File: src/rtl/seg_pipe_adder.sv
// seg_pipe_adder: WIDTH-bit add/sub whose carry chain is cut into
// SEG_W-bit registered segments, with a global valid/ready stall.
module seg_pipe_adder #(
  parameter int WIDTH = 32,
  parameter int SEG_W = 8
) (
  input  logic             clk,
  input  logic             rst_n,
  input  logic             in_valid,
  output logic             in_ready,
  input  logic [WIDTH-1:0] a,
  input  logic [WIDTH-1:0] b,
  input  logic             cin,
  input  logic             sub,
  output logic             out_valid,
  input  logic             out_ready,
  output logic [WIDTH-1:0] sum,
  output logic             cout,
  output logic             ovf
);

  localparam int NSEG = WIDTH / SEG_W;

  typedef struct packed {
    logic             valid;
    logic             carry;
    logic             sa;
    logic             sb;
    logic [WIDTH-1:0] res;
    logic [WIDTH-1:0] opa;
    logic [WIDTH-1:0] opb;
  } stage_t;

  stage_t           st_q [NSEG];
  stage_t           st_d [NSEG];
  logic [SEG_W:0]   seg_sum [NSEG];
  logic [WIDTH-1:0] b_eff;
  logic             c0;
  logic             advance;
  stage_t           last;

  assign last     = st_q[NSEG-1];
  assign advance  = !last.valid || out_ready;
  assign in_ready = advance;

  // Subtract folds into an add of ~b with a forced carry-in.
  assign b_eff = sub ? ~b : b;
  assign c0    = sub | cin;

  always_comb begin
    for (int k = 0; k < NSEG; k++) begin
      st_d[k]    = st_q[k];
      seg_sum[k] = '0;
    end
    if (advance) begin
      seg_sum[0] = {1'b0, a[SEG_W-1:0]}
                 + {1'b0, b_eff[SEG_W-1:0]}
                 + {{SEG_W{1'b0}}, c0};
      st_d[0].valid = in_valid;
      st_d[0].carry = seg_sum[0][SEG_W];
      st_d[0].sa    = a[WIDTH-1];
      st_d[0].sb    = b_eff[WIDTH-1];
      st_d[0].opa   = a;
      st_d[0].opb   = b_eff;
      st_d[0].res   = '0;
      st_d[0].res[SEG_W-1:0] = seg_sum[0][SEG_W-1:0];
      for (int k = 1; k < NSEG; k++) begin
        seg_sum[k] = {1'b0, st_q[k-1].opa[k*SEG_W +: SEG_W]}
                   + {1'b0, st_q[k-1].opb[k*SEG_W +: SEG_W]}
                   + {{SEG_W{1'b0}}, st_q[k-1].carry};
        st_d[k]       = st_q[k-1];
        st_d[k].carry = seg_sum[k][SEG_W];
        st_d[k].res[k*SEG_W +: SEG_W] = seg_sum[k][SEG_W-1:0];
      end
    end
  end

  always_ff @(posedge clk or negedge rst_n) begin
    if (!rst_n) begin
      for (int k = 0; k < NSEG; k++) begin
        st_q[k] <= '0;
      end
    end else begin
      for (int k = 0; k < NSEG; k++) begin
        st_q[k] <= st_d[k];
      end
    end
  end

  assign out_valid = last.valid;
  assign sum       = last.res;
  assign cout      = last.carry;
  assign ovf       = (last.sa == last.sb) &&
                     (last.res[WIDTH-1] != last.sa);

endmodule

File: config.mk
export PLATFORM = asap7
export DESIGN_NAME = seg_pipe_adder
export DESIGN_NICKNAME = d
export VERILOG_FILES = /design/src/rtl/seg_pipe_adder.sv
export SDC_FILE = /design/constraint.sdc
export NUM_CORES = 1
export LEC_CHECK = 0
export BUFFER_PORTS_ARGS = -buffer_cell BUFx2_ASAP7_75t_R
export CELL_PAD_IN_SITES_DETAIL_PLACEMENT = 0
export CELL_PAD_IN_SITES_GLOBAL_PLACEMENT = 1
export CORE_AREA = 1 1 19.8 20
export CORNER = TC
export CTS_CLUSTER_DIAMETER = 10
export CTS_CLUSTER_SIZE = 24
export DETAILED_ROUTE_END_ITERATION = 6
export DIE_AREA = 0 0 20.8 21
export PLACE_DENSITY_LB_ADDON = 0.08
export SETUP_SLACK_MARGIN = 40.0
export SLEW_MARGIN = 40
export SYNTH_ARGS = -nofsm -noshare
export SYNTH_HDL_FRONTEND = slang
export SYNTH_SLANG_ARGS = --single-unit
File: constraint.sdc
# times in ps, capacitances in fF
create_clock -name clk -period 630 [get_ports clk]
set_clock_uncertainty 20 [all_clocks]
set_input_delay 63 -clock clk [delete_from_list [all_inputs] [get_ports clk]]
set_output_delay 63 -clock clk [all_outputs]
set_load 1 [all_outputs]
==> qor.txt, run 1 <==
Initial Utilization = 39.5%
Fin. Hold Viols = 0
Req. time, crit path = 547 ps
crit path max fanout = 35
async set-or-reset flop fraction in the synthesized netlist = 100%
Wirelength per Cell = 1.68 um
count leader, synth = DFFASRHQNx1
Pre-antenna DRT Iters = 3
ratio of final minimum period to clock period = 67.0%
CTS Hold Buffers Added = 78
dominant cell type by area after synthesis = DFFASRHQNx1
die area = 437 um^2
RSZ-0062 raised after global routing = no
Place WS = 158 ps
critical path arrival = 339 ps
Synth warnings = 1
GRT Util Overall = 6.86%
xor/xnor share of the synthesized area = 8.51%
Critical Path Source Type = register
Post-CTS Setup Inserts = 0
clock tree buffer depth = 2
I/O pin count = 106
routed via count = 8151
Hold Crit Endpoint = st_q[354]$_DFFE_PN0P_
HPWL after DPL = 1490 um
clock sinks = 186
Commonest cells post-synth = DFFASRHQNx1, AND2x2, INVx1
post-route ant nets = 0
syn_area_per_cell = 0.158 um^2
adder-cell share of the synthesized area = 4.51%
CP max stage delay = 68 ps
footprint of the multi-input gates = 60.1 um^2
Seq/Total Area, Yosys = 50.4%
critical path capture point type = primary output
DR iter-0 viols = 138
RePlAce Congestion = 0.525
Setup-failing EPs final = 0
WS Path Type = reg2out
CTS tree = done
post-cts repair resize count = 0
Top delay family on crit path = buffers and inverters
Synth cell types = 34
DR vias/cell = 6.00
Mapped Cells = 883
Fill cells = 1833
first-pass GRT wire length = 3870 um
Leak = 107 nW
final worst slack = 208 ps
simple-gate share of the synthesized area = 13.1%
largest cells by area after synthesis = DFFASRHQNx1, AOI21x1, XOR2x2, AND2x2, NAND2x1
WL M2 = 996 um
share of Yosys cell area claimed by the top area cell type = 50.4%
buffers plus inverters on the worst setup path = 4
clk root buf = BUFx4
die span in y = 21 um
Core Area = 354 um^2
share of layout cells above drive strength 1 = 39.7%
DR top layer = M5
CP most frequent cell = BUFx16f
CP max-delay cell = DFFASRHQNx1
clk slew on worst S/H paths = 20 ps
main combinational cell family by area after synthesis = compound AO/OA/AOI/OAI gates
Max-slew headroom = 22.2%
RR Endpoint = sum[31]$_DFFE_PN0P_
total of max-cap violations = 0
Worst Hold Class = in2reg
Slew Limit Fails = 0
DRC Markers = 0
CP Launch Point = out_valid$_DFFE_PN0P_
vias in the first global route = 7959
largest net degree at the start of global routing = 118
fmax = 2370 MHz
Post-synth top flop = DFFASRHQNx1
TNS Setup = 0 ps
hold path startpoint = a[22]
FP Rows = 70
register bit total from synthesis = 186
M4 Routed Length = 138 um
H-Tree Depth = 4
routed wire length = 2290 um
Final min period = 422 ps
Worst-Margin Slew = 249 ps
M3 wire length = 1080 um
Net count, final = 1286
die extent in x = 20.8 um
outcome = complete, no violations
Worst-Skew Late Latency = 88 ps
compound-gate portion of the synthesized area = 16.8%
Port Buf Inserts = 105
critical-path cell list = NOR2x1 > INVx5 > BUFx16f > BUFx16f > BUFx2
Syn-to-layout area delta = 19.7%
Register Area = 70.5 um^2
Worst R2R Setup Slack = 212 ps
CTS Buf Count = 17
worst r2r src = st_q[198]$_DFFE_PN0P_
Hold Crit Depth = 4
GRT overflow = 0
depth of the worst register-to-register path = 12
P per Cell Area = 10100 nW/um^2
instance count on the critical path = 5
Peak VDD IR = 0.00227 V
Total Power = 0.00169 W
Cell Area, Synth = 140 um^2
hold slack = 7.35 ps
Antenna diodes = 0
-- per-stage QoR --
step                std cells  utilization [%]  instance area (um^2)
floorplan                1068                -                   148
global route             1358             47.3                   167
CTS                      1356             47.1                   167
global placement         1244             43.7                   155
finish                   1358             47.3                   167
detailed placement       1246             44.0                   156
-- how the worst max path moves through the flow --
| stage | to | slack [ps] |
|---|---|---|
| floorplan | st_q[398]$_DFFE_PN0P_ | 170 |
| global placement | st_q[398]$_DFFE_PN0P_ | 161 |
| detailed placement | st_q[398]$_DFFE_PN0P_ | 158 |
| CTS | sum[31]$_DFFE_PN0P_ | 212 |
| global route | in_ready | 197 |
| finish | in_ready | 208 |
-- state kept, by name (all words and copies together), names as in the netlist --
| signal | flops |
|---|---|
| sum | 32 |
| last | 2 |
| out_valid | 1 |
| st_q | 150 |
| cout | 1 |
-- where the power goes --
| group | switching, W | total (W) | internal, W |
|---|---|---|---|
| combinational | 0.000311 | 0.000714 | 0.000403 |
| sequential | 0.000115 | 0.000688 | 0.000573 |
| clock | 0.000130 | 0.000283 | 0.000153 |
| total | 0.000556 | 0.00169 | 0.00113 |
-- worst reg2reg max path: stages (launching register included) --
cell and delay (ps):
DFFASRHQNx1 67, INVx1 20, FAx1 20, INVx1 17, FAx1 26, INVx1 21, FAx1 31, MAJx2 37
MAJx2 31, MAJx2 30, MAJx2 28, XNOR2x2 29, OA21x2 20
-- kinds of logic (layout without fill, tap and decap cells) --
group	Yosys count	in the layout
AOI/OAI and AO/OA	219	219
and+or+nand+nor	209	209
DFF	186	186
buffers and inverters	152	302
xor gates and xnor gates	74	74
adders and majority gates	42	42
other	1	186
-- per-layer routing --
metal  track usage (%)  vias to the layer above
M2                16.6                     4592
M7                   0                        -
M1                   -                     3229
M3                13.0                      263
M6                   0                        0
M5                2.04                        0
M4                2.18                       67
-- layout make-up --
class,count,area share [%]
flip-flops and latches,186,42.1
multi-input cells,544,35.9
repair buffers,195,9.53
tie cells,186,4.86
clock buffers,24,2.72
well taps,140,2.44
inverters,75,2.00
clock inverters,8,0.409
-- cells in the final DEF (no fill, tap or decap), drive strengths merged --
master	synthesis	layout
OAI21	4	4
AND3	4	4
TIEHI	1	186
FA	11	11
AOI211	2	2
XOR2	45	45
BUF	77	219
INV	75	83
OA211	4	4
MAJ	31	31
AO22	2	2
NAND2	69	69
OA22	4	4
AO21	61	61
OA21	58	58
OAI22	1	1
OR2	5	5
DFFASRHQN	186	186
OR3	2	2
NOR2	51	51
AO32	2	2
AO221	6	6
AOI21	74	74
AND2	77	77
OA31	1	1
NAND3	1	1
XNOR2	29	29
Note: power is estimated with default switching activity, not from simulation.
==> run 2, diff against run 1 <==
--- a/config.mk
+++ b/config.mk
@@ -5,15 +5,16 @@
 export SDC_FILE = /design/constraint.sdc
 export NUM_CORES = 1
 export LEC_CHECK = 0
+export ABC_AREA = 1
 export BUFFER_PORTS_ARGS = -buffer_cell BUFx2_ASAP7_75t_R
 export CELL_PAD_IN_SITES_DETAIL_PLACEMENT = 0
 export CELL_PAD_IN_SITES_GLOBAL_PLACEMENT = 1
-export CORE_AREA = 1 1 19.8 20
+export CORE_AREA = 1 1 19.9 20.1
 export CORNER = TC
 export CTS_CLUSTER_DIAMETER = 10
 export CTS_CLUSTER_SIZE = 24
 export DETAILED_ROUTE_END_ITERATION = 6
-export DIE_AREA = 0 0 20.8 21
+export DIE_AREA = 0 0 20.9 21.1
 export PLACE_DENSITY_LB_ADDON = 0.08
 export SETUP_SLACK_MARGIN = 40.0
 export SLEW_MARGIN = 40
==> constraint.sdc (replaced) <==
# times in ps, capacitances in fF
create_clock -name clk -period 440 [get_ports clk]
set_clock_uncertainty 20 [all_clocks]
set_input_delay 44 -clock clk [delete_from_list [all_inputs] [get_ports clk]]
set_output_delay 44 -clock clk [all_outputs]
set_load 1 [all_outputs]
==> qor.txt, run 2 <==
Sequential Power Share = 37.9% (-2.9 points)
critical-path cell list = NOR2x1 > BUFx8 > BUFx24 > BUFx24 > NOR2x1 > AO21x1
adder-cell share of the synthesized area = 1.59% (-2.9 points)
Pre-antenna DRT Iters = 3 (unchanged)
M4 Routed Length = 146 um (+5.8%)
ratio of final minimum period to clock period = 81.7%
clock tree buffer depth = 2 (unchanged)
I/O pin count = 106 (unchanged)
clk root buf = BUFx4
Final min period = 359 ps
Worst R2R Setup Slack = 81 ps (-132 ps)
Mapped Cells = 950 (+7.6%)
main combinational cell family by area after synthesis = compound AO/OA/AOI/OAI gates
Wirelength per Cell = 1.76 um (+4.2%)
FP Rows = 70 (unchanged)
RSZ-0062 raised after global routing = no
first-pass GRT wire length = 4300 um (+11%)
Post-CTS Setup Inserts = 0 (unchanged)
routed via count = 9014 (+11%)
instance count on the critical path = 6 (+1)
Leak = 108 nW (+1.0%)
Net count, final = 1407 (+9.4%)
die extent in x = 20.9 um (+0.48%)
crit path max fanout = 49 (+40%)
DR vias/cell = 6.09 (+1.5%)
Antenna diodes = 0 (unchanged)
CTS Buf Count = 17 (unchanged)
DR iter-0 viols = 186 (+35%)
Peak VDD IR = 0.00401 V (+76%)
CP max-delay cell = DFFASRHQNx1
Req. time, crit path = 488 ps (-59 ps)
TNS Setup = 0 ps (unchanged)
number of flip-flops under the largest register name = 150 (unchanged)
die span in y = 21.1 um (+0.48%)
GRT overflow = 0 (unchanged)
Largest Register = st_q
Synth cell types = 30 (-12%)
Max-slew headroom = 42.4% (+20 points)
outcome = complete, no violations
share of Yosys cell area claimed by the top area cell type = 49.9% (-0.53 points)
Top delay family on crit path = buffers and inverters
depth of the worst register-to-register path = 6 (-6)
Seq/Total Area, Yosys = 49.9% (-0.53 points)
vias in the first global route = 8649 (+8.7%)
Critical Path Source Type = register
Setup-failing EPs final = 0 (unchanged)
GRT Util Overall = 7.49% (+0.62 points)
clk slew on worst S/H paths = 18 ps (-2 ps)
Cell Area, Synth = 141 um^2 (+1.1%)
Slew Limit Fails = 0 (unchanged)
Port Buf Inserts = 105 (unchanged)
dominant cell type by area after synthesis = DFFASRHQNx1
Initial Utilization = 39.7% (+0.19 points)
syn_area_per_cell = 0.149 um^2 (-6.1%)
Synth warnings = 1 (unchanged)
largest net degree at the start of global routing = 139 (+18%)
simple-gate share of the synthesized area = 12.7% (-0.45 points)
Worst-Margin Slew = 184 ps (-64.6 ps)
post-route ant nets = 0 (unchanged)
Fin. Hold Viols = 0 (unchanged)
Placed Area = 157 um^2 (+0.88%)
HPWL after DPL = 1720 um (+16%)
total of max-cap violations = 0 (unchanged)
xor/xnor share of the synthesized area = 7.55% (-0.96 points)
CTS tree = done
Core Area = 356 um^2 (+0.58%)
clock sinks = 186 (unchanged)
DRC Markers = 0 (unchanged)
buffers plus inverters on the worst setup path = 3 (-1)
RePlAce Congestion = 0.522 (-0.57%)
async set-or-reset flop fraction in the synthesized netlist = 100% (unchanged)
largest cells by area after synthesis = DFFASRHQNx1, AO21x1, NOR2x1, XOR2x2, OAI21x1
clock power share = 16.4% (-0.4 points)
WS Path Type = reg2reg
Switching Fraction = 37.1% (+4.1 points)
fmax = 2780 MHz
compound-gate portion of the synthesized area = 20.4% (+3.6 points)
logic gate share of total power = 45.7% (+3.3 points)
count leader, synth = AO21x1
die area = 441 um^2 (+0.96%)
H-Tree Depth = 4 (unchanged)
critical path capture point type = register
Switch Pwr = 0.000952 W (+71%)
most common library cell in the layout ignoring fill and taps = BUFx2
Worst Hold Class = in2reg
Syn-to-layout area delta = 22.8%
post-cts repair resize count = 0 (unchanged)
register bit total from synthesis = 186 (unchanged)
Commonest cells post-synth = AO21x1, DFFASRHQNx1, NOR2x1
CP max stage delay = 69 ps (about the same)
P per Cell Area = 14800 nW/um^2 (+47%)
M3 wire length = 1210 um (+12%)
Post-synth top flop = DFFASRHQNx1
internal power = 0.00161 W (+43%)
WL M2 = 1170 um (+18%)
share of layout cells above drive strength 1 = 29.1% (-11 points)
routed wire length = 2600 um (+14%)
post-route cell area = 174 um^2 (+3.7%)
critical path arrival = 407 ps (+68 ps)
most frequent cells in the layout = BUFx2, AO21x1, DFFASRHQNx1, TIEHIx1, NOR2x1
Worst-Skew Late Latency = 89 ps (about the same)
Hold Crit Depth = 5 (+1)
-- run 2: cell types whose count changed after synthesis, moves of 31 or more --
cell / delta
OA21x2: -48
NAND2x1: -38
OAI21x1: +65
AND2x2: -55
AOI21x1: -62
MAJx2: -31
AO21x1: +134
NOR2x1: +84
INVx1: +31
-- run 2: power by group through the flow --
| stage | Sequential (W) | Clock, W | Combinational [W] |
|---|---|---|---|
| 6_report | 0.000973 | 0.000421 | 0.00117 |
| 5_1_grt | 0.000989 | 0.000443 | 0.00125 |
| 4_1_cts | 0.000975 | 0.000430 | 0.00117 |
| 3_5_place_dp | 0.000988 | 0 | 0.00113 |
| 3_3_place_gp | 0.000986 | 0 | 0.00113 |
| 2_1_floorplan | 0.000965 | 0 | 0.00102 |
-- run 2: worst reg2reg max path: stages, from the launching register on --
cell	delay (ps)
DFFASRHQNx1	69
NOR2x1	30
BUFx8	47
BUFx24	51
BUFx24	69
NOR2x1	36
AO21x1	19
-- run 2: routing by layer --
layer  share of wire (%)  GRT usage [%]  vias up
M2                    45           18.7     5137
M4                   5.6           2.14       67
M1                     -              -     3520
M7                     0              0        -
M3                    47           14.0      290
M6                     0              0        0
M5                   2.6           2.11        0
-- run 2: cell type report --
cell class	instances	area, um^2
Fill cell	1918	183
Sequential cell	186	70.5
Multi-Input combinational cell	573	59.7
Timing Repair Buffer	255	20.7
Tie cell	186	8.14
Inverter	107	4.80
Clock buffer	23	4.53
Tap cell	140	4.08
Clock inverter	9	1.11
-- run 2: worst paths after layout --
kind,from,to
worst min register to register,st_q[365]$_DFFE_PN0P_,st_q[365]$_DFFE_PN0P_
worst min-delay path,a[1],st_q[365]$_DFFE_PN0P_
worst max-delay path,out_valid$_DFFE_PN0P_,sum[6]$_DFFE_PN0P_
min in group asynchronous,rst_n,st_q[230]$_DFFE_PN0P_
max in group asynchronous,rst_n,st_q[129]$_DFFE_PN0P_
worst max register to register,out_valid$_DFFE_PN0P_,sum[6]$_DFFE_PN0P_
-- run 2: through the flow --
step                utilization, %  hold WS, ps  instances  setup slack, ps  total power [W]
floorplan                        -         2.84       1135             63.3          0.00199
global placement              43.9         36.3       1307             85.0          0.00212
detailed placement            44.1         27.2       1309             83.5          0.00212
CTS                           48.4        0.238       1475             92.9          0.00258
global route                  48.7       0.0207       1479             67.5          0.00268
finish                        48.7         3.35       1479             80.6          0.00257
-- run 2: cells by family after synthesis --
logic type | count (synthesis)
other | 1
DFF | 186
buffers and inverters | 190
adders and majority gates | 11
AOI/OAI and AO/OA | 296
xor gates and xnor gates | 66
and+or+nand+nor | 200
-- run 2: timing repair --
item                                    4_1_cts  5_1_grt
hold buffers                                134        2
endpoints found under the setup margin        0        0
endpoints found under the hold margin       152        2
